<file path="src/rtl/uart_tx_fifo.sv">
// uart_tx_fifo: character FIFO between a bus-side writer and a UART transmitter
// Ports: clk, rst (async, active-high), flush (sync discard);
//   in_data/in_valid/in_ready  write side, ready = !full && !flush;
//   out_data/out_valid/out_ready  head character to the transmitter;
//   level, empty, full, almost_full  occupancy status (all pointer-derived).
// Optional macro UART_TX_FIFO_BYPASS_EN: when empty and the transmitter is ready,
//   in_data is forwarded combinationally without touching the pointers.
module uart_tx_fifo #(
  parameter int DATA_BITS = 8,
  parameter int DEPTH     = 16,
  parameter int AF_LEVEL  = DEPTH - 2
) (
  input  logic                       clk,
  input  logic                       rst,
  input  logic                       flush,
  input  logic [DATA_BITS-1:0]       in_data,
  input  logic                       in_valid,
  output logic                       in_ready,
  output logic [DATA_BITS-1:0]       out_data,
  output logic                       out_valid,
  input  logic                       out_ready,
  output logic [$clog2(DEPTH):0]     level,
  output logic                       empty,
  output logic                       full,
  output logic                       almost_full
);
  localparam int AW = $clog2(DEPTH);
  localparam int PW = AW + 1;
  logic [DATA_BITS-1:0] mem [DEPTH];
  logic [PW-1:0] wr_ptr, rd_ptr;
  logic wr_en, rd_en;
  logic [DATA_BITS-1:0] head;
  assign level       = wr_ptr - rd_ptr;
  assign empty       = level == '0;
  assign full        = level == PW'(DEPTH);
  assign almost_full = level >= PW'(AF_LEVEL);
  assign in_ready    = !full && !flush;
  // Empty forces 0 so uninitialised memory never reaches the transmitter.
  assign head        = empty ? '0 : mem[rd_ptr[AW-1:0]];
`ifdef UART_TX_FIFO_BYPASS_EN
  logic bypass;
  // Forwarded character is delivered this cycle, so neither pointer moves.
  assign bypass    = empty && in_valid && out_ready && !flush;
  assign out_valid = !empty || bypass;
  assign out_data  = bypass ? in_data : head;
  assign wr_en     = in_valid && in_ready && !bypass;
  assign rd_en     = out_valid && out_ready && !bypass;
`else
  assign out_valid = !empty;
  assign out_data  = head;
  assign wr_en     = in_valid && in_ready;
  assign rd_en     = out_valid && out_ready;
`endif
  always_ff @(posedge clk or posedge rst)
    if (rst) begin
      wr_ptr <= '0;
      rd_ptr <= '0;
    end else if (flush) begin
      wr_ptr <= '0;
      rd_ptr <= '0;
    end else begin
      if (wr_en) wr_ptr <= wr_ptr + 1'b1;
      if (rd_en) rd_ptr <= rd_ptr + 1'b1;
    end
  // Storage is never cleared; reset and flush only move the pointers.
  always_ff @(posedge clk)
    if (wr_en) mem[wr_ptr[AW-1:0]] <= in_data;
endmodule
</file>
<file path="config.mk">
export PLATFORM = asap7
export DESIGN_NAME = uart_tx_fifo
export DESIGN_NICKNAME = d
export VERILOG_FILES = /design/src/rtl/uart_tx_fifo.sv
export SDC_FILE = /design/constraint.sdc
export NUM_CORES = 1
export LEC_CHECK = 0
export BUFFER_PORTS_ARGS = -buffer_cell BUFx3_ASAP7_75t_R
export CAP_MARGIN = 20
export CORE_UTILIZATION = 65
export CORNER = BC
export DETAILED_ROUTE_END_ITERATION = 10
export PLACE_DENSITY_LB_ADDON = 0.1
export SYNTH_ARGS = -nofsm -noshare
export SYNTH_HDL_FRONTEND = slang
export SYNTH_SLANG_ARGS = --single-unit
</file>
<file path="constraint.sdc">
# times in ps, capacitances in fF
create_clock -name clk -period 450 [get_ports clk]
set_input_delay 22.5 -clock clk [delete_from_list [all_inputs] [get_ports clk]]
set_output_delay 22.5 -clock clk [all_outputs]
set_load 0.5 [all_outputs]
</file>
==> results.sh, run 1 <==
export IMPL_worst_path_buf_inv=4
export IMPL_postSynthCellCount=834
export IMPL_yosysTopAreaCellShare=0.3548
export IMPL_max_freq_mhz=2472
export IMPL_gp_congestion=0.5557
export IMPL_setup_violations=0
export IMPL_cp_max_fo=31
export IMPL_die_area_um2=216.7
export IMPL_period_share=0.8991
export IMPL_wire_per_inst_um=2.227
export IMPL_htreeDepth=4
export IMPL_grt_pass1_vias=6646
export IMPL_synth_ff_type="DFFHQNx1"
export IMPL_arrival_ps=382
export IMPL_portBuffers=30
export IMPL_failed_checks="max-slew violations"
export IMPL_maxSlewViolCount=44
export IMPL_rsz0062_at_grt="false"
export IMPL_worstPathCellList="BUFx3 > INVx1 > BUFx3 > AOI21x1 > OA31x2 > OA21x2 > NAND2x1 > OA21x2 > BUFx3"
export IMPL_clock_skew_ps=6.397
export IMPL_synth_largest_area_cell="DFFHQNx1"
export IMPL_syn_to_final_growth_pct=6.902
export IMPL_coreArea_um2=157.6
export IMPL_grt_max_degree=114
export IMPL_timing_rr_start="rd_ptr[2]"
export IMPL_clock_sinks=138
export IMPL_hold_class="in2reg"
export IMPL_post_route_drc_count=0
export IMPL_fp_dieW_um=14.72
export IMPL_cts_made_buffers=17
export IMPL_cts_resized_gates=0
export IMPL_clock_path_buffers=2
export IMPL_grt_overflow=0
export IMPL_ys_async_sr_fraction=0.07246
export IMPL_status="finished with violations"
export IMPL_seq_area_frac_synth=0.3908
export IMPL_drt_iter0_drc=187
export IMPL_synth_area_leaders="DFFHQNx1, NAND2x1, OA21x2, OA211x2, DFFASRHQNx1"
export IMPL_tightest_slew_ps=343.8
export IMPL_boundaryPins=31
export IMPL_crit_family="buffers and inverters"
export IMPL_vias_per_cell=7.626
export IMPL_vias=7260
export IMPL_critPathCaptureType="output pin"
export IMPL_power_uw=1829
export IMPL_synthDistinctLibCells=37
export IMPL_crit_path_start_kind="flip-flop"
export IMPL_nets=862
export IMPL_tns_ps=0
export IMPL_slew_headroom=-0.07444
export IMPL_cts_tree="done"
export IMPL_min_period_ps=404.6
export IMPL_clkSlewWorstSetupHoldPaths_ps=12
export IMPL_crit_path_max_incr_delay_ps=46
export IMPL_crit_start="rd_ptr[2]"
export IMPL_irDropWorstVdd_v=0.003783
export IMPL_netlist_area_um2=105.2
export IMPL_power_per_cell_area_mw_per_mm2=16260
export IMPL_hp_start="in_data[1]"
export IMPL_yosysWarnings=1
export IMPL_grt_pass1_wl_mm=3.304
export IMPL_postRouteAntennaNets=0
export IMPL_gr_usage_all_layers=0.1230
export IMPL_initial_core_util=0.6675
export IMPL_die_h_um=14.72
export IMPL_required_ps=428
export IMPL_rows=46
export IMPL_wirelength_mm=2.120
export IMPL_first_pass_iters=4
export IMPL_p_leak_uw=0.07676
export IMPL_cpMostUsedCell="BUFx3"
export IMPL_drive_above_1_share=0.3814
export IMPL_path_class="reg2out"
export IMPL_max_cap_violations=0
export IMPL_worst_path_max_delay_cell="NAND2x1"
export IMPL_ys_seq_elements=138
export IMPL_hpwl_mm=1.305
export IMPL_diodes=0
export IMPL_avgSynthCellArea_um2=0.1261
export IMPL_hold_viol=0
export IMPL_clockRootBuffer="BUFx4"
export IMPL_worstSkewPairLatency_ps=65
==> placed cells by master (no fill, tap or decap), types with 2 or more instances in the layout <==
cell type    count
INVx1           74
NAND2x1        187
OR3x1           38
MAJx2            2
DFFHQNx1       128
XOR2x2           5
OA31x2           2
XNOR2x2          4
NOR2x1           5
AND3x1          23
OA211x2         65
INVx2            4
INVx4            2
BUFx2           28
AND2x2          26
BUFx12           5
OR4x1            5
BUFx3           33
DFFASRHQNx1     10
BUFx10          16
AO21x1          40
BUFx24           4
OA21x2         123
OR5x1            3
TIEHIx1         10
INVx3            2
==> Yosys cell counts (all sizes together), types with 5 or more instances <==
cell type,count
AO21,41
OA211,65
DFFHQN,128
OR4,5
OA21,123
AND2,26
AND3,23
DFFASRHQN,10
NAND2,188
NOR2,5
XOR2,5
INV,81
OR3,38
BUF,75
==> timing repair <==
| item | 4_1_cts | 5_1_grt |
|---|---|---|
| endpoints found under the hold margin | 145 | 14 |
| hold buffers | 24 | 3 |
| setup buffers | 0 | 0 |
==> per-stage QoR <==
step                      setup slack [ps]  hold slack, ps  utilization  instance area, um2  std cells
after floorplan                      140.7           20.60            -               105.6        843
after global placement               104.3           34.68       0.6571               103.6        894
after detailed placement             102.6           35.74       0.6571               103.6        894
after CTS                            48.53         0.01742       0.7122               112.3        949
after global routing                 31.86          0.3007       0.7136               112.5        952
final                                45.41          0.6132       0.7136               112.5        952
==> worst min-delay path, cell delays in order <==
cell	delay [ps]
BUFx2	11
BUFx3	22
AO21x1	20
==> state kept, by name, summed over array words and instances, names as in the netlist <==
| register | cells |
|---|---|
| mem | 128 |
| rd_ptr | 5 |
| wr_ptr | 5 |
==> final timing paths <==
path	endpoint	slack, ps	depth (start not counted)
worst max-delay path	out_data[2]	45	9
worst min-delay path	mem[15][1]	0.6	3
worst max register to register	mem[0][1]	97	9
worst min register to register	mem[11][7]	45	2
max in group asynchronous	rd_ptr[2]	421	6
min in group asynchronous	rd_ptr[3]	10	6
==> area by class of cell <==
cell class	instances	area, um2
Clock buffer	28	6.474
Clock inverter	3	0.4666
Fill cell	796	45.14
Inverter	81	3.747
Multi-Input combinational cell	539	52.55
Sequential cell	138	41.12
Tap cell	92	2.683
Tie cell	10	0.4374
Timing Repair Buffer	61	5.001
==> cell families (layout without fill, tap and decap cells) <==
group           after synthesis  after routing  synth area share
xor+xnor                      9              9           0.01372
other cells                   1             10         0.0004157
compound gates              236            236            0.2361
simple gates                291            291            0.2451
fa+ha+maj                     3              3          0.004435
buf+inv                     156            173            0.1093
flops                       138            138            0.3908
==> report_power, final <==
part	switching [uW]	internal [uW]	total (uW)
clock	195	414	610
combinational	262	329	591
sequential	59.2	570	629
total	516	1310	1830
==> layer usage <==
| metal | GRT usage | routed length [um] |
|---|---|---|
| M7 | 0 | 0 |
| M6 | 0 | 0 |
| M5 | 0.03726 | 61 |
| M4 | 0.03020 | 215 |
| M3 | 0.2565 | 1072 |
| M2 | 0.2736 | 770 |
Power figures use the tool's default switching activity.
==> run 2, diff against run 1 <==
--- a/config.mk
+++ b/config.mk
@@ -9,6 +9,7 @@
 export CAP_MARGIN = 20
 export CORE_UTILIZATION = 65
 export CORNER = BC
+export CTS_BUF_LIST = BUFx4_ASAP7_75t_R BUFx8_ASAP7_75t_R
 export DETAILED_ROUTE_END_ITERATION = 10
 export PLACE_DENSITY_LB_ADDON = 0.1
 export SYNTH_ARGS = -nofsm -noshare
==> run 2 against run 1 <==
Global-route usage is 0.20 points lower. Hold slack better by 2.6 ps. Largest cell class unchanged. Core utilization is 1.9 points lower. Highest routed layer unchanged. Combinational power hardly changed. Sequential share of layout area is 0.97 points higher. Routed wire length is 1.6% lower. The run now ends clean. Clock skew is 1.3 ps lower.
==> results.sh, run 2 (synthesized netlist as in run 1, its figures left out) <==
export IMPL_irDropWorstVdd_v=0.003510
export IMPL_hold_class="in2reg"
export IMPL_clock_path_buffers=2
export IMPL_power_per_cell_area_mw_per_mm2=14620
export IMPL_mostFrequentLayoutCell="NAND2x1"
export IMPL_drive_above_1_share=0.3763
export IMPL_path_class="reg2out"
export IMPL_setup_violations=0
export IMPL_max_freq_mhz=2496
export IMPL_maxSlewViolCount=0
export IMPL_cts_resized_gates=0
export IMPL_postRouteAntennaNets=0
export IMPL_rsz0062_at_grt="false"
export IMPL_p_leak_uw=0.07378
export IMPL_crit_family="simple AND/OR/NAND/NOR gates"
export IMPL_min_period_ps=400.6
export IMPL_vias=7258
export IMPL_clock_skew_ps=5.140
export IMPL_arrival_ps=378
export IMPL_clockRootBuffer="BUFx4"
export IMPL_tns_ps=0
export IMPL_vias_per_cell=7.680
export IMPL_htreeDepth=4
export IMPL_coreArea_um2=157.6
export IMPL_gp_congestion=0.5557
export IMPL_cts_made_buffers=17
export IMPL_power_uw=1601
export IMPL_rows=46
export IMPL_boundaryPins=31
export IMPL_pre_cts_slack_ps=102.6
export IMPL_hold_viol=0
export IMPL_grt_pass1_vias=6568
export IMPL_finalCoreUtilization=0.6951
export IMPL_gr_usage_all_layers=0.1209
export IMPL_p_sw_frac=0.3163
export IMPL_max_cap_violations=0
export IMPL_syn_to_final_growth_pct=4.130
export IMPL_first_pass_iters=4
export IMPL_status="completed"
export IMPL_die_h_um=14.72
export IMPL_portBuffers=30
export IMPL_nets=855
export IMPL_wirelength_mm=2.087
export IMPL_critPathCaptureType="output pin"
export IMPL_initial_core_util=0.6675
export IMPL_diodes=0
export IMPL_p_sw_uw=506.5
export IMPL_clkSlewWorstSetupHoldPaths_ps=13
export IMPL_fin_area_um2=109.6
export IMPL_r2r_slack_ps=97
export IMPL_hpwl_mm=1.305
export IMPL_post_route_drc_count=0
export IMPL_fp_dieW_um=14.72
export IMPL_worstPathCellList="AND2x2 > FAx1 > XNOR2x2 > XNOR2x2 > NOR3x1 > OA21x2 > NAND2x1 > OA21x2 > BUFx3"
export IMPL_drt_iter0_drc=140
export IMPL_cts_setup_buffers=0
export IMPL_grt_pass1_wl_mm=3.262
export IMPL_crit_path_start_kind="flip-flop"
export IMPL_wire_per_inst_um=2.208
export IMPL_worstSkewPairLatency_ps=60
export IMPL_grt_overflow=0
export IMPL_die_area_um2=216.7
export IMPL_cts_tree="done"
export IMPL_pwr_share_comb=0.369
export IMPL_grt_max_degree=114
export IMPL_period_share=0.8902
export IMPL_cts_hold_fix_buffers=18
export IMPL_internal_power_uw=1095
export IMPL_pwr_share_seq=0.393
export IMPL_dpl_cell_area_um2=103.6
export IMPL_setup_ws_ps=49.41
export IMPL_final_cell_mix="NAND2x1, DFFHQNx1, OA21x2"
export IMPL_cp_max_fo=20
export IMPL_slew_headroom=0.4715
export IMPL_worst_path_max_delay_cell="DFFASRHQNx1"
export IMPL_largest_reg_flops=128
export IMPL_tightest_slew_ps=169.1
export IMPL_clock_sinks=138
export IMPL_p_clk_frac=0.238
export IMPL_worst_path_buf_inv=1
export IMPL_crit_path_max_incr_delay_ps=77
export IMPL_required_ps=428
## run 2: changes by cell type in the layout (fill, tap and decap cells not counted), sizes merged
cell and change:
BUF -16, INV +9
## run 2: area by class of cell
type / instances / area (um2)
Clock buffer: 19 / 3.178
Clock inverter: 12 / 1.108
Fill cell: 826 / 48.06
Inverter: 81 / 3.747
Multi-Input combinational cell: 539 / 52.55
Sequential cell: 138 / 41.12
Tap cell: 92 / 2.683
Tie cell: 10 / 0.4374
Timing Repair Buffer: 54 / 4.739
## run 2: power groups by stage
stage / combinational (uW) / clock (uW) / sequential, uW
2_1_floorplan: 506 / 0 / 632
3_3_place_gp: 574 / 0 / 642
3_5_place_dp: 578 / 0 / 642
4_1_cts: 584 / 382 / 628
5_1_grt: 615 / 397 / 632
6_report: 592 / 381 / 629
## run 2: routing by layer
layer  routed length, um  GRT usage  vias up
M3                  1066     0.2557      440
M7                     0          0        -
M1                     -          -     2753
M4                   196    0.02557       65
M5                    47    0.02992        0
M2                   776     0.2748     4000
M6                     0          0        0
## run 2: path summary, 6_finish.rpt
check	startpoint	to	depth (start not counted)
worst min-delay path	in_data[5]	mem[15][5]	3
max in group asynchronous	rst	rd_ptr[2]	7
worst min register to register	mem[13][5]	mem[13][5]	2
min in group asynchronous	rst	wr_ptr[0]	6
worst max-delay path	wr_ptr[0]	out_data[6]	9
worst max register to register	wr_ptr[0]	mem[13][2]	8
## run 2: worst min-delay path: stages
cell and delay [ps]:
BUFx2 10, BUFx3 19, AO21x1 20
## run 2: stage by stage
| step | hold WS [ps] | instances |
|---|---|---|
| after floorplan | 20.60 | 843 |
| final | 3.188 | 945 |
| after global placement | 34.68 | 894 |
| after detailed placement | 35.74 | 894 |
| after global routing | 0.5391 | 945 |
| after CTS | 0.03014 | 943 |
==> run 3, diff against run 2 <==
--- a/config.mk
+++ b/config.mk
@@ -5,6 +5,7 @@
 export SDC_FILE = /design/constraint.sdc
 export NUM_CORES = 1
 export LEC_CHECK = 0
+export ABC_AREA = 1
 export BUFFER_PORTS_ARGS = -buffer_cell BUFx3_ASAP7_75t_R
 export CAP_MARGIN = 20
 export CORE_UTILIZATION = 65
==> constraint.sdc (replaced) <==
# times in ps, capacitances in fF
create_clock -name clk -period 450 [get_ports clk]
set_input_delay 22.5 -clock clk [delete_from_list [all_inputs] [get_ports clk]]
set_output_delay 22.5 -clock clk [all_outputs]
set_load 1 [all_outputs]
==> run 3 against run 2 <==
The flow now finishes with violations (max-slew violations, negative setup slack). Combinational power rose by 18%. Largest power group is now combinational cells. Sequential share of layout area fell by 7.4 points. Total power rose by 5.7%. Routed wire length rose by 25%. Clock skew fell by 1.5 ps. Critical path depth rose by 1. Sequential cell count did not move. Global-route usage rose by 0.32 points. Maximum frequency fell by 12%. Via count rose by 20%.
==> results.sh, run 3 <==
export IMPL_synth_common_cells="AO21x1, INVx1, NAND2x1"
export IMPL_gr_usage_all_layers=0.1241
export IMPL_grt_pass1_vias=8074
export IMPL_fp_dieW_um=16.19
export IMPL_cts_setup_buffers=0
export IMPL_required_ps=505
export IMPL_max_freq_mhz=2203
export IMPL_power_per_cell_area_mw_per_mm2=12390
export IMPL_clock_path_buffers=2
export IMPL_postSynthCellCount=1077
export IMPL_synthDistinctLibCells=23
export IMPL_coreArea_um2=198.6
export IMPL_setup_ws_ps=-3.991
export IMPL_wl_m4_um=250
export IMPL_r2r_cells=10
export IMPL_rr_endpoint="mem[3][4]"
export IMPL_crit_path_start_kind="flip-flop"
export IMPL_post_route_drc_count=0
export IMPL_largest_reg_flops=128
export IMPL_hold_class="in2async"
export IMPL_drive_above_1_share=0.1282
export IMPL_cts_tree="done"
export IMPL_wirelength_mm=2.610
export IMPL_period_share=1.009
export IMPL_grt_pass1_wl_mm=4.146
export IMPL_clock_skew_ps=3.652
export IMPL_path_depth=10
export IMPL_critPathCaptureType="flip-flop"
export IMPL_htreeDepth=4
export IMPL_clockRootBuffer="BUFx4"
export IMPL_setup_violations=17
export IMPL_cts_resized_gates=0
export IMPL_diodes=0
export IMPL_hold_viol=0
export IMPL_p_leak_uw=0.08245
export IMPL_p_sw_frac=0.3798
export IMPL_p_sw_uw=642.7
export IMPL_failed_checks="max-slew violations, negative setup slack"
export IMPL_boundaryPins=31
export IMPL_endpoint="mem[3][4]"
export IMPL_yosysTopAreaCellShare=0.2851
export IMPL_crit_family="flip-flops"
export IMPL_yosysWarnings=1
export IMPL_hpwl_mm=1.676
export IMPL_finalCoreUtilization=0.6876
export IMPL_pwr_share_seq=0.356
export IMPL_arrival_ps=509
export IMPL_die_h_um=16.19
export IMPL_max_cap_violations=0
export IMPL_hold_ws_ps=1.558
export IMPL_initial_core_util=0.6591
export IMPL_drt_iter0_drc=148
export IMPL_worst_path_max_delay_cell="DFFASRHQNx1"
export IMPL_place_inst=1150
export IMPL_ys_async_sr_fraction=0.07246
export IMPL_stdcell_count=1188
export IMPL_cp_max_fo=128
export IMPL_nets=1085
export IMPL_slew_headroom=-0.4438
export IMPL_synth_most_common_cell="AO21x1"
export IMPL_rows=52
export IMPL_status="finished with violations"
export IMPL_crit_start="rd_ptr[2]"
export IMPL_final_cell_mix="AO21x1, INVx1, NAND2x1"
export IMPL_vias=8694
export IMPL_avgSynthCellArea_um2=0.1216
export IMPL_pwr_share_comb=0.412
export IMPL_tightest_slew_ps=462.0
export IMPL_cts_hold_fix_buffers=5
export IMPL_timing_rr_start="rd_ptr[2]"
export IMPL_rsz0062_at_grt="false"
export IMPL_tns_ps=-44.96
export IMPL_netlist_area_um2=130.9
export IMPL_grt_max_degree=129
export IMPL_p_clk_frac=0.233
export IMPL_internal_power_uw=1049
export IMPL_wl_m3_mm=1.337
export IMPL_cts_made_buffers=17
export IMPL_wire_per_inst_um=2.197
export IMPL_synth_area_leaders="DFFHQNx1, NAND3x1, OAI21x1, AO21x1, NAND2x1"
export IMPL_wl_m2_um=993
export IMPL_first_pass_iters=4
export IMPL_maxSlewViolCount=62
export IMPL_seq_area_frac_synth=0.3141
export IMPL_postRouteAntennaNets=0
export IMPL_r2r_slack_ps=-4
export IMPL_worstSkewPairLatency_ps=58
export IMPL_synth_largest_area_cell="DFFHQNx1"
export IMPL_ys_seq_elements=138
export IMPL_worst_path_buf_inv=2
export IMPL_irDropWorstVdd_v=0.003692
export IMPL_mostFrequentLayoutCell="AO21x1"
export IMPL_crit_path_max_incr_delay_ps=74
export IMPL_clkSlewWorstSetupHoldPaths_ps=13
export IMPL_vias_per_cell=7.318
export IMPL_clock_sinks=138
export IMPL_syn_to_final_growth_pct=4.332
export IMPL_gp_congestion=0.5657
export IMPL_portBuffers=30
export IMPL_grt_overflow=0
export IMPL_worstPathCellList="INVx2 > NOR2x1 > NOR2x1 > AOI21x1 > XNOR2x2 > AOI21x1 > NAND2x2 > BUFx24 > OAI21x1 > NAND2x1"
export IMPL_min_period_ps=454.0
export IMPL_synth_ff_type="DFFHQNx1"
export IMPL_die_area_um2=262.1
export IMPL_path_class="reg2reg"
run 3: cell count changes after synthesis, moves of 65 or more:
cell     before  now
OA21x2      123   10
INVx1        74  156
OA211x2      65    0
OAI21x1       1  143
NAND3x1       0  130
AO21x1       40  159
run 3: layer usage:
metal	share of wire	global-route usage	vias to the layer above
M7	0	0	-
M3	0.51	0.2593	457
M1	-	-	3430
M4	0.096	0.02196	38
M2	0.38	0.3011	4769
M6	0	0	0
M5	0.011	0.01769	0
run 3: worst min-delay path by stage:
stage          startpoint         to  slack (ps)  cells past startpoint
6_report              rst  rd_ptr[1]           2                      4
5_1_grt               rst  rd_ptr[3]        0.03                      4
4_1_cts        in_data[7]  mem[2][7]        0.05                      3
3_5_place_dp          rst  rd_ptr[3]          37                      2
3_3_place_gp          rst  rd_ptr[3]          37                      2
2_1_floorplan         rst  rd_ptr[0]          21                      1
run 3: tightest hold or removal path, delay by kind of cell:
family                 cells  cell delay, ps
buffers and inverters      4              62
run 3: layout make-up:
type	instances	area (um2)
clock buffer	18	3.003
clock inverter	14	1.210
fill	1119	62.05
inverter	165	7.377
multi-input combinational	682	74.87
sequential	138	41.12
tap	104	3.033
tie	10	0.4374
timing repair buffer	57	5.540
run 3: power groups by stage:
stage | logic, uW | registers (uW) | clock network, uW
6_report | 697 | 602 | 394
5_1_grt | 726 | 605 | 409
4_1_cts | 696 | 602 | 394
3_5_place_dp | 693 | 618 | 0
3_3_place_gp | 692 | 616 | 0
2_1_floorplan | 590 | 608 | 0
run 3: logic make-up (layout without fill, tap and decap cells):
logic type      Yosys count  after routing  share of synthesized area
xor+xnor                  7              7                   0.008576
fa+ha+maj                 1              1                   0.001559
flops                   138            138                     0.3141
other cells               1             10                  0.0003341
buf+inv                 256            254                     0.1146
compound gates          333            333                     0.2602
simple gates            341            341                     0.3007
run 3: per-stage QoR:
| step | power (uW) | setup WS, ps | instance area [um2] |
|---|---|---|---|
| after floorplan | 1198 | 151.5 | 131.3 |
| after global placement | 1309 | 99.76 | 131.9 |
| after detailed placement | 1311 | 96.14 | 131.9 |
| after CTS | 1692 | 91.66 | 136.5 |
| after global routing | 1741 | 56.31 | 136.6 |
| final | 1692 | -3.991 | 136.6 |
